==> src/rtl/ahb_apb_bridge_mslv.sv <==
// AHB-Lite slave to APB3 master bridge; decode misses, P_SLVERR and hung slaves become AHB ERROR.
// Latency: read 2 / write 3 data-phase cycles with a zero-wait slave, plus APB wait states.
// Backpressure: H_READY_OUT held low until the APB access completes, errors or times out.
module ahb_apb_bridge_mslv #(
    parameter int DATA_WIDTH  = 32,
    parameter int ADDR_WIDTH  = 32,
    parameter int NUM_SLV     = 4,
    parameter int SLV_SEL_LSB = 12,
    parameter int TIMEOUT     = 256
) (
    input  logic                          H_CLK,
    input  logic                          H_RESET_n,
    input  logic                          H_SEL,
    input  logic                          H_READY_IN,
    input  logic [1:0]                    H_TRANS,
    input  logic                          H_WRITE,
    input  logic [2:0]                    H_SIZE,
    input  logic [ADDR_WIDTH-1:0]         H_ADDR,
    input  logic [DATA_WIDTH-1:0]         H_WDATA,
    output logic [DATA_WIDTH-1:0]         H_RDATA,
    output logic                          H_READY_OUT,
    output logic                          H_RESP,
    output logic [NUM_SLV-1:0]            P_SEL,
    output logic                          P_ENABLE,
    output logic                          P_WRITE,
    output logic [ADDR_WIDTH-1:0]         P_ADDR,
    output logic [DATA_WIDTH-1:0]         P_WDATA,
    output logic [DATA_WIDTH/8-1:0]       P_STRB,
    input  logic [NUM_SLV*DATA_WIDTH-1:0] P_RDATA,
    input  logic [NUM_SLV-1:0]            P_READY,
    input  logic [NUM_SLV-1:0]            P_SLVERR
);
    localparam int NB     = DATA_WIDTH / 8;
    localparam int LOG_NB = $clog2(NB);
    localparam int OFF_W  = (LOG_NB < 1) ? 1 : LOG_NB;
    localparam int IDX_W  = (NUM_SLV < 2) ? 1 : $clog2(NUM_SLV);
    localparam int NPAD   = 1 << IDX_W;
    localparam int CNT_W  = (TIMEOUT < 2) ? 1 : $clog2(TIMEOUT + 1);

    typedef enum logic [2:0] {
        S_IDLE, S_WWAIT, S_SETUP, S_ACCESS, S_ERR1, S_ERR2
    } state_t;

    state_t                  state_q;
    logic [IDX_W-1:0]        idx_q;
    logic [ADDR_WIDTH-1:0]   addr_q;
    logic                    write_q;
    logic [NB-1:0]           strb_q;
    logic [NUM_SLV-1:0]      psel_q;
    logic                    penable_q;
    logic [DATA_WIDTH-1:0]   pwdata_q;
    logic [CNT_W-1:0]        cnt_q;

    logic [IDX_W-1:0]        dec_idx;
    logic                    dec_miss;
    logic                    accept;
    logic                    take;
    logic [NPAD-1:0]         rdy_ext;
    logic [NPAD-1:0]         err_ext;
    logic                    sel_rdy;
    logic                    sel_err;
    logic                    done_ok;
    logic [CNT_W-1:0]        cnt_inc;
    logic                    timeout_hit;
    logic                    unused_sig;

    function automatic logic [NB-1:0] strb_f(input logic [2:0] size, input logic [OFF_W-1:0] low);
        logic [NB-1:0] s;
        int            lanes;
        int            off;
        s     = '0;
        lanes = 0;
        off   = 0;
        if (int'(size) >= LOG_NB) begin
            s = '1;
        end else begin
            lanes = 1 << size;
            off   = int'(low) & ~(lanes - 1);
            for (int i = 0; i < NB; i++) s[i] = (i >= off) && (i < off + lanes);
        end
        return s;
    endfunction

    function automatic logic [NUM_SLV-1:0] onehot_f(input logic [IDX_W-1:0] i);
        logic [NUM_SLV-1:0] r;
        for (int k = 0; k < NUM_SLV; k++) r[k] = (i == IDX_W'(k));
        return r;
    endfunction

    assign dec_idx     = H_ADDR[SLV_SEL_LSB +: IDX_W];
    assign dec_miss    = (int'(dec_idx) >= NUM_SLV);
    assign accept      = H_SEL & H_READY_IN & H_TRANS[1];
    assign rdy_ext     = NPAD'(P_READY);
    assign err_ext     = NPAD'(P_SLVERR);
    assign sel_rdy     = rdy_ext[idx_q];
    assign sel_err     = err_ext[idx_q];
    assign done_ok     = (state_q == S_ACCESS) & sel_rdy & ~sel_err;
    // A new transfer is only looked at when the bridge is about to signal ready.
    assign take        = accept & ((state_q == S_IDLE) | (state_q == S_ERR2) | done_ok);
    assign cnt_inc     = cnt_q + 1'b1;
    assign timeout_hit = (TIMEOUT > 0) && (cnt_inc == CNT_W'(TIMEOUT));
    assign unused_sig  = H_TRANS[0];

    always_comb begin
        H_READY_OUT = 1'b0;
        case (state_q)
            S_IDLE, S_ERR2: H_READY_OUT = 1'b1;
            S_ACCESS:       H_READY_OUT = done_ok;
            default:        H_READY_OUT = 1'b0;
        endcase
    end

    always_comb begin
        H_RDATA = '0;
        if (state_q == S_ACCESS && !write_q) begin
            for (int i = 0; i < NUM_SLV; i++) begin
                if (idx_q == IDX_W'(i)) H_RDATA = P_RDATA[i*DATA_WIDTH +: DATA_WIDTH];
            end
        end
    end

    assign H_RESP   = (state_q == S_ERR1) | (state_q == S_ERR2);
    assign P_SEL    = psel_q;
    assign P_ENABLE = penable_q;
    assign P_WRITE  = write_q;
    assign P_ADDR   = addr_q;
    assign P_WDATA  = pwdata_q;
    assign P_STRB   = strb_q;

    always_ff @(posedge H_CLK or negedge H_RESET_n) begin
        if (!H_RESET_n) begin
            state_q   <= S_IDLE;
            idx_q     <= '0;
            addr_q    <= '0;
            write_q   <= 1'b0;
            strb_q    <= '0;
            psel_q    <= '0;
            penable_q <= 1'b0;
            pwdata_q  <= '0;
            cnt_q     <= '0;
        end else begin
            case (state_q)
                S_WWAIT: begin
                    pwdata_q <= H_WDATA;
                    psel_q   <= onehot_f(idx_q);
                    state_q  <= S_SETUP;
                end
                S_SETUP: begin
                    penable_q <= 1'b1;
                    cnt_q     <= '0;
                    state_q   <= S_ACCESS;
                end
                S_ACCESS: begin
                    if (sel_rdy) begin
                        psel_q    <= '0;
                        penable_q <= 1'b0;
                        state_q   <= sel_err ? S_ERR1 : S_IDLE;
                    end else begin
                        cnt_q <= cnt_inc;
                        if (timeout_hit) begin
                            psel_q    <= '0;
                            penable_q <= 1'b0;
                            state_q   <= S_ERR1;
                        end
                    end
                end
                S_ERR1:  state_q <= S_ERR2;
                default: begin
                    psel_q    <= '0;
                    penable_q <= 1'b0;
                    state_q   <= S_IDLE;
                end
            endcase
            // Later assignments win: an accepted transfer overrides the return to IDLE.
            if (take) begin
                addr_q    <= H_ADDR;
                write_q   <= H_WRITE;
                idx_q     <= dec_idx;
                strb_q    <= H_WRITE ? strb_f(H_SIZE, H_ADDR[OFF_W-1:0]) : '0;
                penable_q <= 1'b0;
                if (dec_miss) begin
                    psel_q  <= '0;
                    state_q <= S_ERR1;
                end else if (H_WRITE) begin
                    psel_q  <= '0;
                    state_q <= S_WWAIT;
                end else begin
                    psel_q  <= onehot_f(dec_idx);
                    state_q <= S_SETUP;
                end
            end
        end
    end
endmodule

==> config.mk <==
export PLATFORM = ihp-sg13g2
export DESIGN_NAME = ahb_apb_bridge_mslv
export DESIGN_NICKNAME = d
export VERILOG_FILES = /design/src/rtl/ahb_apb_bridge_mslv.sv
export SDC_FILE = /design/constraint.sdc
export NUM_CORES = 1
export LEC_CHECK = 0
export BUFFER_PORTS_ARGS = -buffer_cell sg13g2_buf_2
export CELL_PAD_IN_SITES_DETAIL_PLACEMENT = 1
export CELL_PAD_IN_SITES_GLOBAL_PLACEMENT = 2
export CORE_ASPECT_RATIO = 0.8
export CORE_UTILIZATION = 29
export CTS_CLUSTER_DIAMETER = 60
export CTS_CLUSTER_SIZE = 7
export DETAILED_ROUTE_END_ITERATION = 16
export PLACE_DENSITY = 0.83
export SLEW_MARGIN = 20
export SYNTH_ARGS = -nofsm -noshare
export SYNTH_HDL_FRONTEND = slang
export SYNTH_SLANG_ARGS = --single-unit
export TNS_END_PERCENT = 10
==> constraint.sdc <==
create_clock -name H_CLK -period 1.7 [get_ports H_CLK]
set_clock_uncertainty 0.15 [all_clocks]
set_input_delay 0.51 -clock H_CLK [delete_from_list [all_inputs] [get_ports H_CLK]]
set_output_delay 0.51 -clock H_CLK [all_outputs]
set_load 0.03 [all_outputs]
Yosys cells after proc, flatten, opt, wreduce, memory -nomap -nowiden
Cells that the tools add are included.
- add/sub/neg operators: 3
- reductions and logical operators: 16
- bitwise gates (word level): 11
- muxes and demuxes: 29
- order comparisons: 10
- shifts and indexed selects: 1
- eq/ne operators: 16
- operator list (operator ; count):
    $mux W32 ; 5
    $ge A3 B32 Y1 const A ; 2
    $lt A3 B32 Y1 const A ; 2
    $add A32 B32 Y32 ; 1
    $and A3 B32 Y32 ; 1
    $ge A1 B32 Y1 const A ; 1
    $ge A2 B32 Y1 const A ; 1
    $lt A1 B32 Y1 const A ; 1
    $lt A2 B32 Y1 const A ; 1
    $not A32 Y32 ; 1
    $shl A1 B3 Y32 const A ; 1
    $sub A32 B2 Y32 const B ; 1
    $mux W4 ; 6
    $pmux W9 S2 ; 1
    $mux W3 ; 4
    $pmux W3 S4 ; 1
    $pmux W4 S3 ; 1
    $add A9 B1 Y9 const B ; 1
    $eq A9 B9 Y1 const B ; 1
    $mux W9 ; 1
    $eq A2 B2 Y1 const B ; 4
    $eq A3 B2 Y1 const B ; 2
    $eq A3 B3 Y1 const B ; 2
    $reduce_and A2 Y1 ; 3
    21 further kinds ; 41
- output and inout bits: 108
- bits in registers: 88

Longest topological paths before layout
Gate-level depths: netlist of the first run.
- depth after elaboration: 9
- mapped depth: 8

Least setup slack after synthesis of the first run
No wires, ideal clock.
- path kind: register to output
- from: register P_ADDR[13] (netlist name)
- to: output H_RDATA[0]
- slack: 0.003 ns
- data arrival time: 1.037 ns
- stages on the path, launching flop included: 5
- path buffers: 2
- path through: dfrbpq_1 buf_16 buf_2 mux4_1 and2_1
- RTL lines (what ; line ; RTL):
    end, declared ; 20 ; output logic [DATA_WIDTH-1:0] H_RDATA,

==> metrics.md, run 1 <==
| Metric | Value |
|---|---|
| # diodes | `0` |
| First-iteration detailed-routing DRC count | `157` |
| Global router's overall resource usage | `8.499%` |
| Critical path arrival | `1.16 ns` |
| Final nets | `964` |
| Power Dens Cells | `867.7 nW/um^2` |
| Worst slack on hold paths | `0.1458 ns` |
| Most frequent cells in the layout | `buf_2 (298), dfrbpq_1 (84), mux2_1 (64)` |
| Setup violators final | `32` |
| Skew-Pair Late Insertion Delay | `0.29 ns` |
| Hold Path Cell Cnt | `2` |
| Num ports | `318` |
| Final Critical Period | `1.816 ns` |
| Core footprint | `28890 sq um` |
| Final antenna-violating net count | `0` |
| GRT overflow | `0` |
| Hold-fix buffer count after cts | `0` |
| Proportion of layout cells with a drive suffix above 1 | `51.31%` |
| Crit path top cell by count | `buf_8` |
| Area of all placed cells without fillers | `13330 sq um` |
| Clock Root Buffer | `buf_8` |
| Number of max-fanout violations in the final report | `1` |
| Mean cell area of the mapped netlist | `22.75 sq um` |
| Number of instances in the synthesized netlist | `374` |
| CTS Buffer Depth | `2` |
| Max-cap check violation count | `0` |
| CP peak stage delay | `0.23 ns` |
| Slew of the pin with the lowest slew margin | `0.2847 ns` |
| Most common cell after layout, fill and taps aside | `buf_2` |
| Wire length per cell after detailed routing | `36.81 um` |
| Residual DRC | `0` |
| Port Buffers | `316` |
| Number of antenna violations at the first check in global routing | `0` |
| Synth Warn # | `1` |
| Period Utilization, post-route | `106.8%` |
| Kind of critical path | `reg -> out` |
| Die boundary width | `226.5 um` |
| Cell Area, Synth | `8508 sq um` |
| Library cell contributing the largest single delay on the critical path | `mux4_1` |
| Wire length of the first global-routing pass | `40690 um` |
| Weighted congestion reported at the end of routability-driven placement | `0.5846` |
| Number of placement rows | `40` |
| Post-layout worst setup margin | `-0.1163 ns` |
| Worst-path clk slew | `0.03 ns` |
| Vias after detailed routing | `4384` |
| Sequential share of the synthesized area | `49.52%` |
| Sum of internal, switching and leakage power | `0.01156 W` |
| Headroom to the max-slew limit | `88.65%` |
| # clock sinks | `86` |
| Kind of cell adding the most delay to the critical path | `buffers and inverters` |
| Die height | `188.2 um` |
| Violations in the final reports | `fanout limit, setup timing` |
| Buf/Inv on CP | `3` |
| Yosys reg bits | `86` |
| Post-Route WL | `28050 um` |
| Largest fanout of any net on the critical path | `8` |
| Largest net degree at the start of global routing | `17` |
| Critical path depth | `5` |
| Via count of the first global-routing pass | `4939` |
| Area of the die | `42630 sq um` |
| Placed Area | `11780 sq um` |
| TAP cells | `0` |
| Final Hold Fails | `0` |
| Highest attainable clock frequency | `0.5506 GHz` |
| Sort of element at the end of the critical path | `output pin` |
| Number of cells on the worst reg-to-reg path | `8` |
| Endpoint required time on the critical path | `1.04 ns` |
| Critical Path Start Type | `flip-flop` |
| Clock tree from TritonCTS | `done` |
| DRT Pass-1 Iters | `4` |
| Area growth syn-to-layout | `56.64%` |
| Worst min-delay path class | `reg -> reg` |
| Series of cell instances along the critical path | `buf_8, buf_2, mux4_1, and2_2, buf_8` |
| Leakage | `1038 nW` |
| Net Count, Synth | `584` |
| Setup repair after global routing missed its margin | `true` |
| Maximum level of the CTS H-tree | `4` |
| Count of placed standard cells including taps | `726` |
| Number of distinct standard cells referenced by the synthesized netlist | `29` |
| Slew Viols, Final | `0` |
| Non-filler instance count after layout | `762` |
| Half-perimeter wire length of the detailed placement result | `23880 um` |
| Worst vdd ir | `9154 uV` |
| Run status | `finished, violations left` |
| Initial cell density of the core | `29.45%` |
| TritonCTS buffer count | `17` |
| DR vias/cell | `5.753` |
-- per-stage QoR --
| stage | utilization [%] | setup WS [ns] | setup TNS, ns |
|---|---|---|---|
| 2_1_floorplan | - | 0.002842 | 0 |
| 3_3_place_gp | 40.78 | -0.1750 | -5.101 |
| 3_5_place_dp | 40.78 | -0.2058 | -6.194 |
| 4_1_cts | 46.02 | -0.1322 | -3.720 |
| 5_1_grt | 46.14 | -0.2042 | -5.730 |
| 6_report | 46.14 | -0.1163 | -2.646 |
-- repair_timing --
item	4_1_cts	5_1_grt
endpoints found under the setup margin	33	33
setup buffers	9	1
resized for setup	92	8
pin swaps	4	2
-- worst paths after layout --
path | start | end | slack [ns]
setup / recovery | P_ADDR[13] | H_RDATA[3] | -0.12
hold reg to reg | P_STRB[0] | P_STRB[0] | 0.15
hold / removal | P_STRB[0] | P_STRB[0] | 0.15
setup reg to reg | P_ADDR[13] | P_ADDR[31] | 0.20
min in group asynchronous | H_RESET_n | P_WDATA[29] | 0.32
max in group asynchronous | H_RESET_n | P_WDATA[22] | 0.61
-- sequential cells by signal, summed over array words and instances, names as in the netlist --
name      cells
P_WDATA      32
P_STRB        4
P_ADDR       31
P_WRITE       1
P_SEL         4
cnt_q         9
P_ENABLE      1
state_q       3
idx_q         1
-- where the power goes --
part / internal, W / total, W / switching (W)
clock: 0.00142 / 0.00207 / 0.000645
combinational: 0.00273 / 0.00514 / 0.00242
sequential: 0.00401 / 0.00435 / 0.000344
-- layout make-up --
class / count / area (sq um)
Clock buffer: 17 / 749.3
Clock inverter: 10 / 54.43
Fill cell: 1877 / 15560
Inverter: 8 / 45.36
Multi-Input combinational cell: 253 / 3890
Sequential cell: 86 / 4217
Timing Repair Buffer: 388 / 4371
-- cells by family (layout without fill, tap and decap cells) --
kind of cell           after synthesis  in the layout  share of synthesized area, %
AND/OR/NAND/NOR                    107            107                         11.15
multiplexers                        98             98                         28.88
flip-flops                          86             86                         49.52
AO/OA/AOI/OAI                       47             47                         5.309
buffers and inverters               35            423                         4.969
XOR/XNOR                             1              1                        0.1706
-- layer usage --
metal   global-route usage [%]  wire [um]
Metal2                   22.97      17080
Metal3                   12.16      10760
Metal4                       0        207
Metal5                       0          0
-- synth_stat cells, drive strengths merged --
master  instances  area [sq um]
nand2b          4         36.29
nor3            5         52.62
nor2           14         116.1
nor4            1         10.89
and2           33         299.4
inv             8         43.55
nor2b          10         90.72
nand3          11         99.79
mux2           64          1161
a21oi           9         87.09
nand4           4         43.55
a21o            4         50.80
a22oi           3         32.55
nand2          19         137.9
nand3b          1         12.70
or2             4         36.29
xor2            1         14.52
o21ai          31         281.2
and3            1         12.70
buf            27         379.2
dfrbpq         86          4213
mux4           34          1295
-- worst min-delay path, stage by stage (launching register included) --
cell and delay (ns):
dfrbpq_1 0.18, nand2_1 0.04, o21ai_1 0.04
Note: power is estimated with default switching activity, not from simulation.
==> inputs of run 2 (changes only) <==
--- a/config.mk
+++ b/config.mk
@@ -9,11 +9,11 @@
 export CELL_PAD_IN_SITES_DETAIL_PLACEMENT = 1
 export CELL_PAD_IN_SITES_GLOBAL_PLACEMENT = 2
 export CORE_ASPECT_RATIO = 0.8
-export CORE_UTILIZATION = 29
+export CORE_UTILIZATION = 25
 export CTS_CLUSTER_DIAMETER = 60
 export CTS_CLUSTER_SIZE = 7
 export DETAILED_ROUTE_END_ITERATION = 16
-export PLACE_DENSITY = 0.83
+export PLACE_DENSITY = 0.73
 export SLEW_MARGIN = 20
 export SYNTH_ARGS = -nofsm -noshare
 export SYNTH_HDL_FRONTEND = slang
==> run 2 against run 1 <==
Compared with the run above: the flow still finishes with violations (fanout limit, setup timing); sequential power is essentially flat; highest routed layer unchanged; die area grew 13%; critical endpoint is now H_RDATA[5]; combinational power grew 2%; sequential cell count is the same; critical path type unchanged.
==> metrics.md, run 2 (synthesis gave the netlist of run 1 again) <==
| Metric | Value |
|---|---|
| Run status | `finished, violations left` |
| Violations in the final reports | `fanout limit, setup timing` |
| Power Dens Cells | `867.9 nW/um^2` |
| Multi-input gate area in the final layout | `3894 sq um` |
| Part of the power in the clock network | `17.8%` |
| DR WL Metal4 | `377 um` |
| Metal2 usage | `20.32%` |
| Metal4 usage | `0.03687%` |
| Hold-fix buffer count after cts | `0` |
| Skew-Pair Late Insertion Delay | `0.29 ns` |
| GRT overflow | `0` |
| Routing layer with the top usage in global route | `Metal2` |
| # diodes | `0` |
| Sum of negative setup slack | `-3.092 ns` |
| Weighted congestion reported at the end of routability-driven placement | `0.5579` |
| Wire length of the first global-routing pass | `41850 um` |
| DR vias/cell | `5.752` |
| Post-layout util | `40.30%` |
| Series of cell instances along the critical path | `nand3b_1, nor2_2, buf_8, buf_1, and2_1, buf_8` |
| Global router's overall resource usage | `7.928%` |
| Clock tree from TritonCTS | `done` |
| Headroom to the max-slew limit | `89.20%` |
| Max-cap check violation count | `0` |
| Die boundary width | `241.3 um` |
| Net switching power | `0.003457 W` |
| Metal3 Routed Length | `12310 um` |
| Critical Path Start Type | `flip-flop` |
| Proportion of layout cells with a drive suffix above 1 | `50.13%` |
| Area of all placed cells without fillers | `13490 sq um` |
| Post-Route WL | `29720 um` |
| Maximum level of the CTS H-tree | `4` |
| # clock sinks | `86` |
| Die height | `200 um` |
| Via count of the first global-routing pass | `4965` |
| Port Buffers | `316` |
| Vias after detailed routing | `4452` |
| Endpoint required time on the critical path | `1.04 ns` |
| Slew Viols, Final | `0` |
| TAP cells | `0` |
| Sort of element at the end of the critical path | `output pin` |
| Leakage | `1311 nW` |
| Wire length per cell after detailed routing | `38.40 um` |
| Combinational group share of total power | `44.8%` |
| Worst-path clk slew | `0.03 ns` |
| DRT Pass-1 Iters | `4` |
| Post-layout worst setup margin | `-0.1195 ns` |
| Worst vdd ir | `7156 uV` |
| Switching power as a share of total power | `29.53%` |
| Library cell contributing the largest single delay on the critical path | `dfrbpq_1` |
| Largest fanout of any net on the critical path | `6` |
| CTS Buffer Depth | `2` |
| Most common cell after layout, fill and taps aside | `buf_2` |
| Worst min-delay path class | `reg -> reg` |
| Sequential cell area in the final layout | `4217 sq um` |
| Number of placement rows | `43` |
| Initial cell density of the core | `25.42%` |
| Final antenna-violating net count | `0` |
| TritonCTS buffer count | `17` |
| Final nets | `976` |
| Buf/Inv on CP | `3` |
| Crit path top cell by count | `buf_8` |
| Most frequent cells in the layout | `buf_2 (291), dfrbpq_1 (84), mux2_1 (64)` |
| Number of max-fanout violations in the final report | `1` |
| Kind of cell adding the most delay to the critical path | `simple AND/OR/NAND/NOR gates` |
| Highest attainable clock frequency | `0.5496 GHz` |
| Max reg flops | `32` |
| Placed Area | `11810 sq um` |
| Area growth syn-to-layout | `58.54%` |
| Residual DRC | `0` |
| Internal Power | `0.008248 W` |
| Period Utilization, post-route | `107.0%` |
| Placement-stage worst setup slack | `-0.1669 ns` |
| Setup violators final | `33` |
| Final Critical Period | `1.820 ns` |
| Setup repair after global routing missed its margin | `true` |
| Largest net degree at the start of global routing | `17` |
| Routed length on Metal2 | `17030 um` |
| CP peak stage delay | `0.17 ns` |
| Kind of critical path | `reg -> out` |
| Number of fill cells in the layout | `2258` |
| Number of antenna violations at the first check in global routing | `0` |
| Final Hold Fails | `0` |
| Core footprint | `33470 sq um` |
| Area of the die | `48250 sq um` |
| Num ports | `318` |
| First-iteration detailed-routing DRC count | `195` |
| Global-route Metal3 utilization | `12.25%` |
| Slew of the pin with the lowest slew margin | `0.2708 ns` |
| Half-perimeter wire length of the detailed placement result | `25500 um` |
| Clock Root Buffer | `buf_8` |
| Critical path arrival | `1.16 ns` |
| Sequential group share of total power | `37.3%` |
[run 2: changes by cell type in the layout (fill, tap and decap cells not counted), sizes merged]
| cell | before | now |
|---|---|---|
| buf | 405 | 417 |
[run 2: per-layer routing]
| layer | share of wire [%] | up-vias |
|---|---|---|
| Metal5 | 0 | - |
| Metal4 | 1.3 | 0 |
| Metal3 | 41 | 62 |
| Metal2 | 57 | 2132 |
| Metal1 | - | 2258 |
[run 2: final cells by class]
type	instances	area share (%)
Sequential cell	86	31.26
Timing Repair Buffer	400	33.58
Clock inverter	10	0.4036
Multi-Input combinational cell	253	28.87
Inverter	8	0.3363
Clock buffer	17	5.556
[run 2: timing repair]
action,in CTS,in global routing
pin swaps,6,9
setup buffers,8,4
setup endpoints to repair,33,33
resized for setup,81,20
[run 2: power groups by stage]
stage	Sequential, W	Combinational (W)	Clock, W
detailed placement	0.00439	0.00477	0
finish	0.00437	0.00525	0.00209
global route	0.00446	0.00553	0.00222
global placement	0.00436	0.00469	0
floorplan	0.00507	0.00242	0
CTS	0.00439	0.00514	0.00214
[run 2: through the flow]
step / std cells / hold WS, ns / power [W]
floorplan: 374 / 0.1212 / 0.007483
global placement: 735 / 0.1263 / 0.009053
detailed placement: 735 / 0.1297 / 0.009159
CTS: 770 / 0.1389 / 0.01167
global route: 774 / 0.1453 / 0.01221
finish: 774 / 0.1353 / 0.01171
[run 2: final timing paths]
path	start	to	slack (ns)	cells past startpoint
max in group asynchronous	H_RESET_n	P_STRB[3]	0.68	4
worst min-delay path	P_STRB[0]	P_STRB[0]	0.14	2
worst max register to register	P_ADDR[13]	P_ENABLE	0.21	7
worst max-delay path	state_q[2]	H_RDATA[5]	-0.12	6
min in group asynchronous	H_RESET_n	P_ADDR[28]	0.29	1
worst min register to register	P_STRB[0]	P_STRB[0]	0.14	2
[run 2: worst reg2reg max path: stages (launching register included)]
cell and delay [ns]:
dfrbpq_2 0.25, buf_16 0.12, buf_8 0.08, mux4_1 0.27, or2_1 0.14, a21oi_2 0.19
o21ai_1 0.11, o21ai_1 0.05
==> inputs of run 3 (changes only) <==
--- a/config.mk
+++ b/config.mk
@@ -5,15 +5,17 @@
 export SDC_FILE = /design/constraint.sdc
 export NUM_CORES = 1
 export LEC_CHECK = 0
+export ABC_AREA = 1
 export BUFFER_PORTS_ARGS = -buffer_cell sg13g2_buf_2
 export CELL_PAD_IN_SITES_DETAIL_PLACEMENT = 1
 export CELL_PAD_IN_SITES_GLOBAL_PLACEMENT = 2
 export CORE_ASPECT_RATIO = 0.8
+export CORE_MARGIN = 20
 export CORE_UTILIZATION = 25
 export CTS_CLUSTER_DIAMETER = 60
 export CTS_CLUSTER_SIZE = 7
 export DETAILED_ROUTE_END_ITERATION = 16
-export PLACE_DENSITY = 0.73
+export PLACE_DENSITY = 0.78
 export SLEW_MARGIN = 20
 export SYNTH_ARGS = -nofsm -noshare
 export SYNTH_HDL_FRONTEND = slang
==> run 3 against run 2 <==
Compared with the run above: the run still ends with fanout limit, setup timing unresolved; area after synthesis shrank 6.6%; final area decreased by 5.5%; clock power is essentially flat; sequential share of layout area up 1.8 points; combinational power shrank 9.9%.
==> metrics.md, run 3 <==
| Metric | Value |
|---|---|
| Endpoint required time on the critical path | `1.04 ns` |
| Area of all placed cells without fillers | `12740 sq um` |
| Final nets | `1034` |
| Area growth syn-to-layout | `60.36%` |
| Proportion of synthesized area in mux cells | `13.70%` |
| Kind of critical path | `reg -> out` |
| Fraction of synthesized cell area in xor and xnor cells | `0%` |
| Die height | `199.5 um` |
| Skew-Pair Late Insertion Delay | `0.29 ns` |
| Biggest area contributors in the synthesized netlist | `dfrbpq_1 (53%), mux2_1 (14%), a22oi_1 (8.7%)` |
| Half-perimeter wire length of the detailed placement result | `25260 um` |
| Residual DRC | `0` |
| Proportion of layout cells with a drive suffix above 1 | `51.68%` |
| R2R Path Start | `idx_q[0]` |
| Final Hold Fails | `0` |
| Slew of the pin with the lowest slew margin | `0.2501 ns` |
| Cell taking the most area after synthesis | `dfrbpq_1` |
| GRT overflow | `0` |
| Vias after detailed routing | `4664` |
| Series of cell instances along the critical path | `inv_2, nand2_2, nor2_2, nand2_2, buf_8, buf_4, a21oi_1, buf_4` |
| Period Utilization, post-route | `108.4%` |
| Library cell contributing the largest single delay on the critical path | `dfrbpq_2` |
| Leakage | `1160 nW` |
| Placement-stage worst setup slack | `-0.05704 ns` |
| Number of instances in the synthesized netlist | `427` |
| Most frequent cells in the layout | `buf_2 (316), dfrbpq_1 (83), a22oi_1 (64)` |
| Hold path startpoint | `cnt_q[6]` |
| Most instantiated flip-flop cell in the synthesis netlist | `dfrbpq_1` |
| Synth Warn # | `1` |
| Sequential share of the synthesized area | `53.03%` |
| Routed length on Metal2 | `16860 um` |
| Terminating pin of the worst hold path | `cnt_q[6]` |
| Most frequent cell after synthesis | `dfrbpq_1` |
| Final Critical Period | `1.844 ns` |
| CTS Buffer Depth | `2` |
| Slew Viols, Final | `0` |
| Mean cell area of the mapped netlist | `18.61 sq um` |
| Sort of element at the end of the critical path | `output pin` |
| Global router's overall resource usage | `7.904%` |
| Initial cell density of the core | `25.80%` |
| Headroom to the max-slew limit | `90.03%` |
| Wire length of the first global-routing pass | `41600 um` |
| Area of the die | `47740 sq um` |
| Critical Path Start Type | `flip-flop` |
| Critical path arrival | `1.18 ns` |
| Sum of internal, switching and leakage power | `0.01116 W` |
| Number of max-fanout violations in the final report | `1` |
| Die boundary width | `239.3 um` |
| Metal3 Routed Length | `11910 um` |
| Clock Root Buffer | `buf_8` |
| Number of cells on the worst reg-to-reg path | `11` |
| Worst vdd ir | `10620 uV` |
| Max-cap check violation count | `0` |
| Main combinational cell family by area after synthesis | `compound AO/OA/AOI/OAI gates` |
| Number of antenna violations at the first check in global routing | `0` |
| Number of placement rows | `41` |
| Cell Area, Synth | `7947 sq um` |
| Largest net degree at the start of global routing | `17` |
| Max reg flops | `32` |
| DR WL Metal4 | `761 um` |
| Hold-fix buffer count after cts | `0` |
| Worst min-delay path class | `reg -> reg` |
| First-iteration detailed-routing DRC count | `163` |
| Post-Route WL | `29540 um` |
| Worst slack on hold paths | `0.1378 ns` |
| Simple-Gate Fraction of Synth Area | `10.35%` |
| Post-layout worst setup margin | `-0.1435 ns` |
| Weighted congestion reported at the end of routability-driven placement | `0.6034` |
| Wire length per cell after detailed routing | `35.50 um` |
| Highest attainable clock frequency | `0.5424 GHz` |
| DRT Pass-1 Iters | `4` |
| Largest fanout of any net on the critical path | `8` |
| Setup violators final | `33` |
| Number of fill cells in the layout | `2168` |
| Core footprint | `30800 sq um` |
| # diodes | `0` |
| Flop-to-flop setup slack | `0.14 ns` |
| # clock sinks | `86` |
| Clock tree from TritonCTS | `done` |
| Number of distinct standard cells referenced by the synthesized netlist | `27` |
| Power Dens Cells | `875.3 nW/um^2` |
| DR vias/cell | `5.606` |
| Port Buffers | `316` |
| Yosys reg bits | `86` |
| Capture point of the worst reg-to-reg path | `idx_q[0]` |
| Yosys top cell area share | `53.03%` |
| Post-layout util | `41.38%` |
| TAP cells | `0` |
| Maximum level of the CTS H-tree | `4` |
| Most common cell after layout, fill and taps aside | `buf_2` |
| Net Count, Synth | `637` |
| Worst-path clk slew | `0.03 ns` |
| Run status | `finished, violations left` |
| Compound-gate portion of the synthesized area | `16.32%` |
| CP peak stage delay | `0.20 ns` |
| Final antenna-violating net count | `0` |
| Via count of the first global-routing pass | `5177` |
| Commonest cells in the netlist | `dfrbpq_1 (86), a22oi_1 (64), mux2_1 (60)` |
| Setup repair after global routing missed its margin | `true` |
| Violations in the final reports | `fanout limit, setup timing` |
| TritonCTS buffer count | `17` |
| Placed Area | `11260 sq um` |
| Num ports | `318` |
| Hold Path Cell Cnt | `2` |
## run 3: cell count changes after synthesis, sizes merged, moves of 21 or more
cell / change
a21oi: +35
nand2: +23
and2: -30
inv: +21
mux4: -34
a22oi: +61
## run 3: power by group
group | switching [W] | total [W] | internal, W
clock | 0.000640 | 0.00207 | 0.00142
combinational | 0.00255 | 0.00473 | 0.00217
sequential | 0.000354 | 0.00437 | 0.00401
total | 0.00354 | 0.0112 | 0.00761
## run 3: final cells by class
cell class	count	area (sq um)	area share (%)
flip-flops and latches	86	4218	33.10
repair buffers	405	4235	33.23
clock buffers	17	749.3	5.880
multi-input cells	285	3308	25.95
inverters	29	179.6	1.409
clock inverters	10	54.43	0.4271
## run 3: how the worst max path moves through the flow
| stage | end | start | slack, ns | depth (start not counted) |
|---|---|---|---|---|
| after CTS | H_RDATA[1] | P_ADDR[13] | -0.15 | 6 |
| after global placement | H_READY_OUT | P_READY[0] | -0.04 | 8 |
| after floorplan | H_RDATA[0] | P_ADDR[13] | 0.03 | 6 |
| after detailed placement | P_ADDR[30] | P_READY[0] | -0.06 | 12 |
| final | H_RDATA[7] | state_q[2] | -0.14 | 8 |
| after global routing | H_RDATA[7] | state_q[2] | -0.23 | 8 |
## run 3: through the flow
stage | setup TNS (ns) | std cells
after floorplan | 0 | 427
after global placement | -0.4340 | 793
after detailed placement | -0.7305 | 793
after CTS | -3.890 | 825
after global routing | -5.857 | 832
final | -3.393 | 832
## run 3: cells by family (layout without fill, tap and decap cells)
kind of cell	after synthesis	count (layout)
AND/OR/NAND/NOR	96	96
buffers and inverters	56	461
multiplexers	60	60
AO/OA/AOI/OAI	129	129
flip-flops	86	86
## run 3: what timing repair did
item | 4_1_cts | 5_1_grt
setup endpoints to repair | 33 | 33
endpoints found under the hold margin | 0 | 0
cloned | 0 | 0
resized for setup | 53 | 44
pin swaps | 22 | 18
setup buffers | 5 | 7
## run 3: worst max-delay path, delay by kind of cell, from the launching register on
kind | cells | cell delay (ns)
buf+inv | 4 | 0.38
flops | 1 | 0.20
simple gates | 3 | 0.20
compound gates | 1 | 0.10
## run 3: per-layer routing
metal | vias to the layer above | GRT usage (%) | share of wire (%)
Metal1 | 2409 | - | -
Metal2 | 2202 | 20.62 | 57
Metal3 | 53 | 11.82 | 40
Metal4 | 0 | 0.2688 | 2.6
Metal5 | - | 0 | 0
